File: config.mk
export PLATFORM = asap7
export DESIGN_NAME = mips_regfile_write_arbiter
export DESIGN_NICKNAME = d
export VERILOG_FILES = /design/src/rtl/mips_regfile_pkg.sv /design/src/rtl/rr_arbiter_2.sv /design/src/rtl/mips_regfile_write_arbiter.sv
export SDC_FILE = /design/constraint.sdc
export NUM_CORES = 1
export LEC_CHECK = 0
export ABC_AREA = 1
export BUFFER_PORTS_ARGS = -buffer_cell BUFx2_ASAP7_75t_R
export CAP_MARGIN = 20
export CORE_ASPECT_RATIO = 0.6
export CORE_MARGIN = 1.2
export CORE_UTILIZATION = 58
export CORNER = BC
export CTS_BUF_LIST = BUFx4_ASAP7_75t_R BUFx8_ASAP7_75t_R
export DETAILED_ROUTE_END_ITERATION = 6
export PLACE_DENSITY = 0.89
export SLEW_MARGIN = 30
export SYNTH_ARGS = -nofsm -noshare
export SYNTH_HDL_FRONTEND = slang
export SYNTH_SLANG_ARGS = --single-unit
File: constraint.sdc
# times in ps, capacitances in fF
create_clock -name i_clk -period 300 [get_ports i_clk]
set_clock_uncertainty 15 [all_clocks]
set_input_delay 0 -clock i_clk [delete_from_list [all_inputs] [get_ports i_clk]]
set_output_delay 0 -clock i_clk [all_outputs]
set_load 1 [all_outputs]
File: src/rtl/mips_regfile_pkg.sv
// Shared types and constants for the register-file write-port arbiter.
//   DATA_W / ADDR_W : default register-file geometry (8 x 32)
//   state_t         : arbiter sequencing state (init sweep vs. normal arbitration)
//   req_id_t        : identifies the two write requesters
package mips_regfile_pkg;
  localparam int DATA_W = 32;
  localparam int ADDR_W = 3;

  typedef enum logic {ST_INIT, ST_RUN} state_t;
  typedef enum logic {REQ_A, REQ_B} req_id_t;
endpackage

File: src/rtl/rr_arbiter_2.sv
// Combinational two-way round-robin arbiter.
//   i_elig_a/i_elig_b : requester is eligible this cycle
//   i_rr_last         : requester that won the most recent tie
//   o_grant_a/b       : one-hot (or zero) grant
module rr_arbiter_2
  import mips_regfile_pkg::*;
(
  input  logic    i_elig_a,
  input  logic    i_elig_b,
  input  req_id_t i_rr_last,
  output logic    o_grant_a,
  output logic    o_grant_b
);
  // On a tie the requester that did not win last time goes first.
  always_comb begin
    o_grant_a = i_elig_a && (!i_elig_b || (i_rr_last == REQ_B));
    o_grant_b = i_elig_b && (!i_elig_a || (i_rr_last == REQ_A));
  end
endmodule

File: src/rtl/mips_regfile_write_arbiter.sv
// Owns the single write port of the MIPS register file. After reset it
// optionally sweeps registers 1..NUM_REGS-1 to zero, then shares the port
// between requester A (writeback) and requester B (load/debug) round-robin.
// All outputs are registered at posedge; the register file commits on the
// following negedge.
//   i_clk, i_rst_n                 : clock, async active-low reset
//   i_req_x, i_addr_x, i_data_x    : requester x write request (held until ack)
//   o_ack_x                        : one-cycle ack, write issued this cycle
//   o_write_reg/o_write_data       : register file write address / data
//   o_signal_reg_write             : register file write enable
//   o_init_busy                    : init sweep in progress
module mips_regfile_write_arbiter
  import mips_regfile_pkg::*;
#(
  parameter int DATA_W     = mips_regfile_pkg::DATA_W,
  parameter int ADDR_W     = mips_regfile_pkg::ADDR_W,
  parameter int NUM_REGS   = 2 ** ADDR_W,
  parameter bit INIT_CLEAR = 1'b1
) (
  input  logic              i_clk,
  input  logic              i_rst_n,
  input  logic              i_req_a,
  input  logic [ADDR_W-1:0] i_addr_a,
  input  logic [DATA_W-1:0] i_data_a,
  output logic              o_ack_a,
  input  logic              i_req_b,
  input  logic [ADDR_W-1:0] i_addr_b,
  input  logic [DATA_W-1:0] i_data_b,
  output logic              o_ack_b,
  output logic [ADDR_W-1:0] o_write_reg,
  output logic [DATA_W-1:0] o_write_data,
  output logic              o_signal_reg_write,
  output logic              o_init_busy
);
  localparam state_t            ST_RESET = INIT_CLEAR ? ST_INIT : ST_RUN;
  localparam logic [ADDR_W-1:0] CNT_LAST = ADDR_W'(NUM_REGS - 1);

  state_t              r_state, w_state_nxt;
  req_id_t             r_rr_last, w_rr_last_nxt;
  logic [ADDR_W-1:0]   r_cnt, w_cnt_nxt;
  logic [ADDR_W-1:0]   r_write_reg, w_write_reg_nxt;
  logic [DATA_W-1:0]   r_write_data, w_write_data_nxt;
  logic                r_we, w_we_nxt;
  logic                r_ack_a, w_ack_a_nxt;
  logic                r_ack_b, w_ack_b_nxt;
  logic                r_init_busy, w_init_busy_nxt;

  logic w_elig_a, w_elig_b, w_grant_a, w_grant_b;

  // A requester just acked is still holding req at this edge; masking with
  // the current ack keeps it from being served twice for one request.
  assign w_elig_a = i_req_a & ~r_ack_a;
  assign w_elig_b = i_req_b & ~r_ack_b;

  rr_arbiter_2 u_rr (
    .i_elig_a  (w_elig_a),
    .i_elig_b  (w_elig_b),
    .i_rr_last (r_rr_last),
    .o_grant_a (w_grant_a),
    .o_grant_b (w_grant_b)
  );

  always_ff @(posedge i_clk or negedge i_rst_n) begin
    if (!i_rst_n) begin
      r_state      <= ST_RESET;
      r_rr_last    <= REQ_B;
      r_cnt        <= ADDR_W'(1);
      r_write_reg  <= '0;
      r_write_data <= '0;
      r_we         <= 1'b0;
      r_ack_a      <= 1'b0;
      r_ack_b      <= 1'b0;
      r_init_busy  <= INIT_CLEAR;
    end else begin
      r_state      <= w_state_nxt;
      r_rr_last    <= w_rr_last_nxt;
      r_cnt        <= w_cnt_nxt;
      r_write_reg  <= w_write_reg_nxt;
      r_write_data <= w_write_data_nxt;
      r_we         <= w_we_nxt;
      r_ack_a      <= w_ack_a_nxt;
      r_ack_b      <= w_ack_b_nxt;
      r_init_busy  <= w_init_busy_nxt;
    end
  end

  always_comb begin
    w_state_nxt      = r_state;
    w_rr_last_nxt    = r_rr_last;
    w_cnt_nxt        = r_cnt;
    w_write_reg_nxt  = r_write_reg;
    w_write_data_nxt = r_write_data;
    w_we_nxt         = 1'b0;
    w_ack_a_nxt      = 1'b0;
    w_ack_b_nxt      = 1'b0;
    // Busy follows the state one edge late, so it covers the last init write.
    w_init_busy_nxt  = (r_state == ST_INIT);

    case (r_state)
      ST_INIT: begin
        w_write_reg_nxt  = r_cnt;
        w_write_data_nxt = '0;
        w_we_nxt         = 1'b1;
        w_cnt_nxt        = r_cnt + 1'b1;
        if (r_cnt == CNT_LAST) w_state_nxt = ST_RUN;
      end
      ST_RUN: begin
        if (w_grant_a) begin
          w_write_reg_nxt  = i_addr_a;
          w_write_data_nxt = i_data_a;
          w_we_nxt         = (i_addr_a != '0);
          w_ack_a_nxt      = 1'b1;
        end else if (w_grant_b) begin
          w_write_reg_nxt  = i_addr_b;
          w_write_data_nxt = i_data_b;
          w_we_nxt         = (i_addr_b != '0);
          w_ack_b_nxt      = 1'b1;
        end
        // Priority only moves on a real tie.
        if (w_elig_a && w_elig_b) w_rr_last_nxt = w_grant_a ? REQ_A : REQ_B;
      end
      default: w_state_nxt = ST_RUN;
    endcase
  end

  assign o_ack_a            = r_ack_a;
  assign o_ack_b            = r_ack_b;
  assign o_write_reg        = r_write_reg;
  assign o_write_data       = r_write_data;
  assign o_signal_reg_write = r_we;
  assign o_init_busy        = r_init_busy;
endmodule

==> key figures, run 1 <==
Synthesis
  – Synth unique cells: 19
  – Synth area leaders: DFFASRHQNx1 (38%), OAI21x1 (18%), INVx1 (11%)
  – Synthesized area: 44.4 um^2
  – Synth area leader: DFFASRHQNx1
  – Synth top area share: 0.376
  – Synth Warn #: 1
  – Post-Syn Instances: 377
  – Sequential-to-total area share from yosys stat: 0.376
  – Number of synthesized register bits: 44
  – Syn avg cell area: 0.118 um^2

Placement
  – DP Area: 55.0 um^2
  – Placed Cells: 567
  – RD Place Congestion: 0.534
  – HPWL after DPL: 782 um
  – Place WS: 62.5 ps
  – PortBufs: 112

Run status
  – Status: did not finish
  – Last stage: global routing
  – Log Error: [ERROR DPL-0033] detailed placement checks failed during check placement.

Clock network
  – H-tree levels: 2
  – TritonCTS Buffers: 5
  – Post_cts resized: 0
  – # clock sinks: 44
  – CTS root buf: BUFx4
  – Clock tree buffer depth: 2

Floorplanning
  – Die Ht: 9.18 um
  – Ports: 113
  – Die X-Extent: 13.7 um
  – Initial core utilization: 0.610
  – # rows: 24

Global route
  – Largest net degree at the start of global routing: 45
cells by family after synthesis:
group / Yosys count / synth area share
AOI/OAI and AO/OA: 112 / 0.292
and+or+nand+nor: 83 / 0.173
DFF: 44 / 0.376
xor gates and xnor gates: 3 / 0.0108
buffers and inverters: 134 / 0.148
other: 1 / 0.000986
Yosys cell counts, drive strengths merged:
cell type / number
NOR3: 3
XNOR2: 1
BUF: 20
XOR2: 2
INV: 114
TIEHI: 1
OA21: 1
NAND3: 1
AND2: 1
AOI21: 38
NAND2: 33
AND3: 3
DFFASRHQN: 44
NOR2: 42
AO21: 3
OAI21: 70
through the flow:
stage	hold WS [ps]	util
floorplan	-40.8	-
CTS	-31.4	0.887
global placement	3.81	0.756
detailed placement	3.68	0.756
what timing repair did:
item / CTS
hold endpoints to repair: 81
setup buffers: 0
hold buffers: 119
setup endpoints to repair: 0
==> run 2, diff against run 1 <==
- CORE_ASPECT_RATIO: 0.6 -> not set
- CORE_UTILIZATION: 58 -> 40
- CTS_BUF_LIST: BUFx4_ASAP7_75t_R BUFx8_ASAP7_75t_R -> not set
- PLACE_DENSITY: 0.89 -> not set
- PLACE_DENSITY_LB_ADDON: not set -> 0.15
==> run 2 against run 1 <==
Synthesized cell count unchanged. The flow now finishes without violations. Area after synthesis stayed put.
==> key figures, run 2 <==
Layout
  – Finished Core Util: 0.681
  – Fraction of layout cells with a size suffix above 1: 0.481
  – Antenna diodes: 0
  – Post-Layout Cell Count: 831
  – Commonest non-fill, non-tap cell in the layout: BUFx2
  – Commonest non-fill, non-tap cells in the layout: BUFx2 (345), INVx1 (113), OAI21x1 (70)
  – Nets@finish: 829
  – Area Overhead vs Synth: 65.0%
  – Max reg flops: 32

Worst setup path
  – CP required: 316 ps
  – Reg2reg start: o_ack_a$_DFF_PN0_
  – Worst setup EP type: register
  – Worst-path maximum fanout: 35
  – R2r setup slk: 42 ps
  – CP Data Arrival Time: 274 ps
  – CP startpoint kind: register
  – Critical path type: reg -> reg
  – Worst reg2reg path endpoint: o_write_reg[1]$_DFFE_PN0P_
  – R2r worst-path depth: 10

Global route
  – First-pass GRT wire length: 1.73 mm
  – Congestion Overflow GR: 0
  – Vias in the first global route: 4082
  – Largest net degree at the start of global routing: 45
  – Gr usage total: 0.0785

Power and ir drop
  – Leakage: 34.1 nW
  – Final Power: 0.00107 W
  – Power Density: 14500 nW/um^2
  – Peak supply drop: 5090 uV

Synthesis
  – Ys async rst share: 1.00 (unchanged)
  – Syn avg cell area: 0.118 um^2 (unchanged)
  – Adder-cell area share of the yosys netlist: 0 (unchanged)
  – Combinational family with the most area after synthesis: compound AO/OA/AOI/OAI gates
  – Main synth FF type: DFFASRHQNx1
  – Post-Syn Instances: 377 (unchanged)
  – Sequential-to-total area share from yosys stat: 0.376 (unchanged)
  – Compound-Gate Fraction of Synth Area: 0.292 (unchanged)
  – Number of synthesized register bits: 44 (unchanged)
  – Synthesized area: 44.4 um^2 (unchanged)
  – Synth unique cells: 19 (unchanged)
  – XOR/XNOR Fraction of Synth Area: 0.0108 (unchanged)
  – Post-synthesis simple-gate area fraction: 0.173 (unchanged)
  – Synth top area share: 0.376 (unchanged)
  – Synth Warn #: 1 (unchanged)
  – Synth area leader: DFFASRHQNx1
  – Most instantiated cells after synthesis: INVx1 (114), OAI21x1 (70), DFFASRHQNx1 (44), NOR2x1 (41), AOI21x1 (38)
  – Most frequent cell after synthesis: INVx1
  – Synth area leaders: DFFASRHQNx1 (38%), OAI21x1 (18%), INVx1 (11%)

Drt
  – Drt pass-1 iters: 4
  – DRC: 0
  – Vias per inst: 5.33
  – Via count: 4427
  – Antenna viol nets, final: 0
  – Avg WL per Cell: 1.41 um
  – Drt first-iter violations: 54
  – Wirelength, routed: 1.17 mm

Floorplanning
  – # rows: 38 (+58%)
  – Ports: 113 (unchanged)
  – Die Ht: 12.9 um (+41%)
  – Die X-Extent: 12.9 um (-5.6%)
  – Area of the die: 167 um^2
  – Initial core utilization: 0.413 (-0.197)
  – Core Area: 107 um^2

Clock network
  – Clock transition at the registers of the reported paths: 29 ps
  – CTS root buf: BUFx2
  – Clock tree buffer depth: 2 (unchanged)
  – CTS hold repair buffers: 122 (+2.5%)
  – H-tree levels: 2 (unchanged)
  – Post_cts resized: 0 (unchanged)
  – TritonCTS clock tree: done
  – Postcts setup bufs: 0 (unchanged)
  – # clock sinks: 44 (unchanged)
  – TritonCTS Buffers: 5 (unchanged)
  – Clk Latency, worst-skew pair: 40 ps

Timing
  – Fmax: 3870 MHz
  – Setup TNS: 0 ps
  – Final Hold Fails: 0
  – Crit share post-route: 0.861
  – # setup viols final: 0
  – RSZ-0062 raised after global routing: no
  – Final worst path period need: 258 ps
  – Fin. max-slew vios: 0
  – WHS: 1.59 ps
  – Slew headroom: 0.563
  – Slew @ Worst Pin: 140 ps

Hold path
  – Hold Path Depth: 7
  – Min-delay src: i_addr_b[0]
  – WHS Endpoint: o_signal_reg_write$_DFF_PN0_
  – Worst hold path class: in -> reg

Placement
  – RD Place Congestion: 0.533 (-0.15%)
  – PortBufs: 112 (unchanged)
  – HPWL after DPL: 724 um (-7.5%)
  – Placed Cells: 597 (+5.3%)

Job
  – Max Cap Viol: 0

Run status
  – Status: finished, final reports clean
==> run 2: worst max path at each step <==
stage | to | from | slack, ps | cells after the start
6_report | o_write_reg[1]$_DFFE_PN0P_ | o_ack_a$_DFF_PN0_ | 42 | 10
5_1_grt | o_write_data[17]$_DFFE_PN0P_ | o_ack_b$_DFF_PN0_ | 30 | 8
4_1_cts | o_write_data[30]$_DFFE_PN0P_ | o_ack_b$_DFF_PN0_ | 45 | 8
3_5_place_dp | o_write_data[12]$_DFFE_PN0P_ | o_ack_b$_DFF_PN0_ | 62 | 7
3_3_place_gp | o_write_data[16]$_DFFE_PN0P_ | o_ack_b$_DFF_PN0_ | 69 | 7
2_1_floorplan | o_write_data[10]$_DFFE_PN0P_ | o_ack_b$_DFF_PN0_ | 93 | 6
==> run 2: per-stage QoR <==
stage | instance area [um^2] | setup slack [ps]
final | 73.2 | 41.6
after global routing | 73.2 | 30.0
after CTS | 65.6 | 45.3
after detailed placement | 56.0 | 62.4
after global placement | 56.0 | 69.1
after floorplan | 46.3 | 92.9
==> run 2: cell families after synthesis <==
kind of cell,Yosys count
xor gates and xnor gates,3
other,1
AOI/OAI and AO/OA,112
buffers and inverters,134
DFF,44
and+or+nand+nor,83
==> run 2: routing by layer <==
metal	vias to the layer above	wire, um	global-route usage
M2	2308	398	0.159
M6	0	0	0
M4	69	115	0.0311
M5	0	62	0.0257
M1	1825	-	-
M3	225	594	0.167
M7	-	0	0
==> run 2: critical path: stages, from the launching register on <==
cell and delay, ps:
DFFASRHQNx1 48, AND2x2 20, BUFx6f 28, OAI21x1 17
BUFx3 29, NOR2x1 26, AOI21x1 10, BUFx2 16
AOI21x1 7, BUFx2 14, BUFx2 12
==> run 2: area by class of cell <==
cell class / count / area (um^2)
Clock buffer: 7 / 0.671
Inverter: 114 / 5.00
Timing Repair Buffer: 348 / 25.6
Fill cell: 611 / 34.3
Multi-Input combinational cell: 198 / 21.1
Tie cell: 44 / 1.92
Tap cell: 76 / 2.22
Sequential cell: 44 / 16.7
==> run 2: power by group <==
part	switching, W	internal [W]
Sequential	0.0000234	0.000291
Combinational	0.000331	0.000300
Clock	0.0000702	0.0000495
Total	0.000425	0.000640
Note: power is estimated with default switching activity, not from simulation.
==> run 3, diff against run 2 <==
- CTS_BUF_LIST: not set -> BUFx4_ASAP7_75t_R BUFx8_ASAP7_75t_R
==> run 3 against run 2 <==
Total power hardly changed. First-iteration DRC count is 15% higher. Register-to-register slack worse by 2 ps. Critical endpoint unchanged.
==> key figures, run 3 (same netlist as run 2, synthesis figures left out) <==
Power and ir drop
  – Leakage: 34.1 nW (unchanged)
  – Peak supply drop: 4930 uV (-3.1%)
  – Clock power share: 0.112 (about the same)
  – Net Switching: 0.000424 W (-0.24%)
  – Comb power frac: 0.592 (about the same)
  – Reg power frac: 0.296 (about the same)
  – Switching Fraction: 0.398 (-0.000658)
  – Power Density: 14500 nW/um^2 (about the same)
  – Power Internal: 0.000641 W (about the same)

Timing
  – WHS: 0.661 ps (-0.934 ps)
  – Fmax: 3840 MHz (-0.87%)
  – Slew headroom: 0.547 (-0.0161)
  – PnR worst setup slack: 39.3 ps (-2.27 ps)
  – RSZ-0062 raised after global routing: no
  – Setup TNS: 0 ps (unchanged)
  – Slew @ Worst Pin: 145 ps (+5.15 ps)
  – Crit share post-route: 0.869 (+0.00758)
  – # setup viols final: 0 (unchanged)
  – Final worst path period need: 261 ps (+2.27 ps)
  – Fin. max-slew vios: 0 (unchanged)
  – Final Hold Fails: 0 (unchanged)

Clock network
  – H-tree levels: 2 (unchanged)
  – TritonCTS Buffers: 5 (unchanged)
  – Clock transition at the registers of the reported paths: 19 ps (-10 ps)
  – Postcts setup bufs: 0 (unchanged)
  – Clock tree buffer depth: 2 (unchanged)
  – Post_cts resized: 0 (unchanged)
  – # clock sinks: 44 (unchanged)
  – TritonCTS clock tree: done
  – CTS root buf: BUFx4
  – Clk Latency, worst-skew pair: 42 ps (+2 ps)

Drt
  – Wirelength, routed: 1.17 mm (-0.43%)
  – Drt first-iter violations: 62 (+15%)
  – DRC: 0 (unchanged)
  – Drt pass-1 iters: 4 (unchanged)
  – Via count: 4463 (+0.81%)
  – Vias per inst: 5.37 (+0.81%)
  – Avg WL per Cell: 1.40 um (-0.43%)
  – Antenna viol nets, final: 0 (unchanged)

Layout
  – Finished Core Util: 0.681 (unchanged)
  – Commonest non-fill, non-tap cells in the layout: BUFx2 (339), INVx1 (113), OAI21x1 (70)
  – Commonest non-fill, non-tap cell in the layout: BUFx2
  – Fraction of layout cells with a size suffix above 1: 0.481 (unchanged)
  – Area Overhead vs Synth: 65.0% (unchanged)
  – Max reg flops: 32 (unchanged)
  – Nets@finish: 829 (unchanged)
  – Antenna diodes: 0 (unchanged)

Placement
  – PortBufs: 112 (unchanged)
  – Place WS: 62.4 ps (unchanged)
  – RD Place Congestion: 0.533 (unchanged)
  – HPWL after DPL: 724 um (unchanged)

Hold path
  – Worst hold path class: in -> reg

Floorplanning
  – Core Area: 107 um^2 (unchanged)
  – Ports: 113 (unchanged)
  – # rows: 38 (unchanged)
  – Area of the die: 167 um^2 (unchanged)
  – Die X-Extent: 12.9 um (unchanged)
  – Initial core utilization: 0.413 (unchanged)
  – Die Ht: 12.9 um (unchanged)

Run status
  – Status: finished, final reports clean

Global route
  – First-pass GRT wire length: 1.73 mm (+0.23%)
  – Largest net degree at the start of global routing: 45 (unchanged)
  – Congestion Overflow GR: 0 (unchanged)
  – Gr usage total: 0.0784 (-0.0000809)
  – Vias in the first global route: 4078 (-0.098%)

Worst setup path
  – CP startpoint kind: register
  – Critical path type: reg -> reg
  – R2r setup slk: 39 ps (-2 ps)
  – CP Data Arrival Time: 277 ps (+3 ps)
  – Worst-path maximum fanout: 35 (unchanged)
  – CP required: 316 ps (about the same)
  – Worst setup EP type: register

Job
  – Max Cap Viol: 0 (unchanged)
-- run 3: what timing repair did --
action	4_1_cts	5_1_grt
endpoints found under the hold margin	81	78
hold buffers	122	105
endpoints found under the setup margin	0	0
-- run 3: cell type report --
type,instances,area [um^2]
fillers,606,34.3
repair buffers,348,25.6
multi-input cells,198,21.1
flip-flops and latches,44,16.7
inverters,114,5.00
well taps,76,2.22
tie cells,44,1.92
clock buffers,6,0.612
clock inverters,1,0.0583
-- run 3: path summary, 6_finish.rpt --
kind                            depth (start not counted)                           end         startpoint
worst max-delay path                                   10    o_write_reg[1]$_DFFE_PN0P_  o_ack_a$_DFF_PN0_
worst min-delay path                                    7  o_signal_reg_write$_DFF_PN0_        i_addr_b[0]
worst max register to register                         10    o_write_reg[1]$_DFFE_PN0P_  o_ack_a$_DFF_PN0_
worst min register to register                          0         o_init_busy$_DFF_PN1_  r_state$_DFF_PN0_
max in group asynchronous                               7  o_write_data[24]$_DFFE_PN0P_            i_rst_n
min in group asynchronous                               7         o_init_busy$_DFF_PN1_            i_rst_n
-- run 3: per-stage QoR --
step / cells / area, um^2 / power, W
final: 831 / 73.2 / 0.00106
after global routing: 831 / 73.2 / 0.00111
after CTS: 726 / 65.6 / 0.00100
after detailed placement: 597 / 56.0 / 0.000798
after global placement: 597 / 56.0 / 0.000795
after floorplan: 420 / 46.3 / 0.000664
-- run 3: critical path, stage by stage, from the launching register on --
cell and delay (ps):
DFFASRHQNx1 45, AND2x2 20, BUFx6f 30, OAI21x1 17
BUFx3 29, NOR2x1 26, AOI21x1 10, BUFx2 16
AOI21x1 7, BUFx2 14, BUFx2 12
-- run 3: power by group through the flow --
stage | sequential (W) | clock [W] | combinational (W)
final | 0.000315 | 0.000119 | 0.000630
after global routing | 0.000318 | 0.000126 | 0.000664
after CTS | 0.000315 | 0.000120 | 0.000569
after detailed placement | 0.000321 | 0 | 0.000477
after global placement | 0.000320 | 0 | 0.000475
after floorplan | 0.000318 | 0 | 0.000346
-- run 3: metal layers --
metal	wire length, um	track usage
M7	0	0
M6	0	0
M5	59	0.0247
M4	116	0.0297
M3	591	0.168
M2	397	0.160
==> run 4, diff against run 3 <==
- CELL_PAD_IN_SITES_DETAIL_PLACEMENT: not set -> 1
- CELL_PAD_IN_SITES_GLOBAL_PLACEMENT: not set -> 1
==> run 4 against run 3 <==
Die area is the same. Sequential cell count is the same. Cell count is the same. Total power grew 3.1%. Worst setup slack lost 11 ps.
==> key figures, run 4 (same netlist as run 2, synthesis figures left out) <==
Run status
  – Status: finished, final reports clean

Timing
  – Slew headroom: 0.499 (-0.0479)
  – Setup TNS: 0 ps (unchanged)
  – Crit share post-route: 0.906 (+0.0371)
  – Final Hold Fails: 0 (unchanged)
  – Fmax: 3680 MHz (-4.1%)
  – Final worst path period need: 272 ps (+11.1 ps)
  – RSZ-0062 raised after global routing: no
  – Slew @ Worst Pin: 160 ps (+15.3 ps)
  – Fin. max-slew vios: 0 (unchanged)
  – # setup viols final: 0 (unchanged)
  – PnR worst setup slack: 28.2 ps (-11.1 ps)

Layout
  – Commonest non-fill, non-tap cells in the layout: BUFx2 (339), INVx1 (113), OAI21x1 (70)
  – Fin area: 73.3 um^2 (about the same)
  – Antenna diodes: 0 (unchanged)
  – Commonest non-fill, non-tap cell in the layout: BUFx2
  – Area Overhead vs Synth: 65.1% (about the same)
  – Nets@finish: 828 (-0.12%)
  – Fraction of layout cells with a size suffix above 1: 0.481 (unchanged)
  – Max reg flops: 32 (unchanged)

Drt
  – Drt first-iter violations: 62 (unchanged)
  – Antenna viol nets, final: 0 (unchanged)
  – Vias per inst: 5.76 (+7.2%)
  – WL M2: 486 um (+22%)
  – Via count: 4786 (+7.2%)
  – Routed wl M4: 138 um (+19%)
  – Avg WL per Cell: 1.94 um (+38%)
  – Drt pass-1 iters: 3 (-1)
  – DRC: 0 (unchanged)
  – M3 Wirelength: 902 um (+53%)
  – Wirelength, routed: 1.61 mm (+38%)

Worst setup path
  – CP required: 325 ps (+9 ps)
  – R2r worst-path depth: 8 (-2)
  – R2r setup slk: 28 ps (-11 ps)
  – CP Data Arrival Time: 297 ps (+20 ps)
  – Critical path's most frequent cell: OAI21x1
  – Worst-path maximum fanout: 26 (-26%)
  – Critical path type: reg -> reg
  – CP startpoint kind: register
  – Worst reg2reg path endpoint: o_write_data[21]$_DFFE_PN0P_
  – Slowest cell delay on critical path: 56 ps (+11 ps)
  – Critical Path Slowest Stage Cell: DFFASRHQNx1
  – Worst setup EP type: register
  – Critical path, cell by cell: NAND2x2, NOR2x1, OAI21x1, NOR2x2, BUFx6f, NAND2x1, OAI21x1, BUFx2
  – Reg2reg start: o_ack_b$_DFF_PN0_

Hold path
  – Hold Path Depth: 7 (unchanged)
  – Min-delay src: i_addr_b[0]
  – WHS Endpoint: o_signal_reg_write$_DFF_PN0_
  – Worst hold path class: in -> reg

Placement
  – RD Place Congestion: 0.539 (+1.1%)
  – HPWL after DPL: 788 um (+8.9%)
  – PortBufs: 112 (unchanged)
  – Place WS: 51.9 ps (-10.5 ps)
  – DP Area: 55.9 um^2 (-0.16%)

Clock network
  – # clock sinks: 44 (unchanged)
  – H-tree levels: 2 (unchanged)
  – Clk Latency, worst-skew pair: 43 ps (about the same)
  – Clock transition at the registers of the reported paths: 21 ps (+2 ps)
  – TritonCTS clock tree: done
  – Postcts setup bufs: 0 (unchanged)
  – TritonCTS Buffers: 5 (unchanged)
  – Post_cts resized: 0 (unchanged)
  – CTS root buf: BUFx4
  – Clock tree buffer depth: 2 (unchanged)
  – CTS hold repair buffers: 122 (unchanged)

Floorplanning
  – Core Area: 107 um^2 (unchanged)
  – Initial core utilization: 0.413 (unchanged)
  – Area of the die: 167 um^2 (unchanged)
  – Die Ht: 12.9 um (unchanged)
  – # rows: 38 (unchanged)
  – Die X-Extent: 12.9 um (unchanged)
  – Ports: 113 (unchanged)

Global route
  – Vias in the first global route: 4304 (+5.5%)
  – First-pass GRT wire length: 2.03 mm (+18%)
  – Congestion Overflow GR: 0 (unchanged)
  – Largest net degree at the start of global routing: 45 (unchanged)
  – Gr usage total: 0.0945 (+0.0161)

Power and ir drop
  – Peak supply drop: 4920 uV (about the same)
  – Leakage: 34.2 nW (+0.13%)
  – Power Density: 15000 nW/um^2 (+3.0%)

Job
  – Max Cap Viol: 0 (unchanged)
## run 4: cell types whose count changed in the layout (fill, tap and decap cells not counted), sizes merged
cell and delta:
BUF -1, INV +1
## run 4: area by class of cell
| class | count | area (um^2) |
|---|---|---|
| Tap cell | 76 | 2.22 |
| Fill cell | 1027 | 34.2 |
| Clock buffer | 6 | 0.685 |
| Clock inverter | 2 | 0.117 |
| Inverter | 114 | 5.00 |
| Timing Repair Buffer | 347 | 25.5 |
| Tie cell | 44 | 1.92 |
| Sequential cell | 44 | 16.7 |
| Multi-Input combinational cell | 198 | 21.1 |
## run 4: stage by stage
step                hold WS, ps   util  std cells  power [W]
detailed placement         4.13  0.520        596   0.000800
floorplan                 -40.8      -        420   0.000664
finish                     2.79  0.682        831    0.00110
global route               4.24  0.682        831    0.00114
global placement           3.78  0.520        596   0.000795
CTS                       -32.0  0.610        726    0.00102
## run 4: worst max-delay path: cells and delay by family (launching register included)
kind | cells | cell delay [ps]
flops | 1 | 56
buf+inv | 2 | 51
simple gates | 4 | 98
compound gates | 2 | 39
## run 4: how the worst max path moves through the flow
stage,from,endpoint,slack [ps],depth (start not counted)
after floorplan,o_ack_b$_DFF_PN0_,o_write_data[10]$_DFFE_PN0P_,93,6
after global placement,o_ack_b$_DFF_PN0_,o_write_data[19]$_DFFE_PN0P_,58,7
after detailed placement,o_ack_b$_DFF_PN0_,o_write_data[5]$_DFFE_PN0P_,52,7
after CTS,o_ack_b$_DFF_PN0_,o_write_data[5]$_DFFE_PN0P_,37,8
after global routing,o_ack_b$_DFF_PN0_,o_write_data[21]$_DFFE_PN0P_,19,8
final,o_ack_b$_DFF_PN0_,o_write_data[21]$_DFFE_PN0P_,28,8
## run 4: metal layers
| layer | GRT usage | vias to the layer above | part of all wire |
|---|---|---|---|
| M7 | 0 | - | 0 |
| M6 | 0 | 0 | 0 |
| M5 | 0.0299 | 0 | 0.050 |
| M4 | 0.0302 | 79 | 0.086 |
| M3 | 0.210 | 314 | 0.56 |
| M2 | 0.188 | 2569 | 0.30 |
| M1 | - | 1824 | - |
## run 4: power by group
part,internal [W],leakage [nW],switching (W)
sequential,0.000291,5.02,0.0000258
combinational,0.000300,28.5,0.000348
clock,0.0000573,0.598,0.0000743
total,0.000649,34.2,0.000448
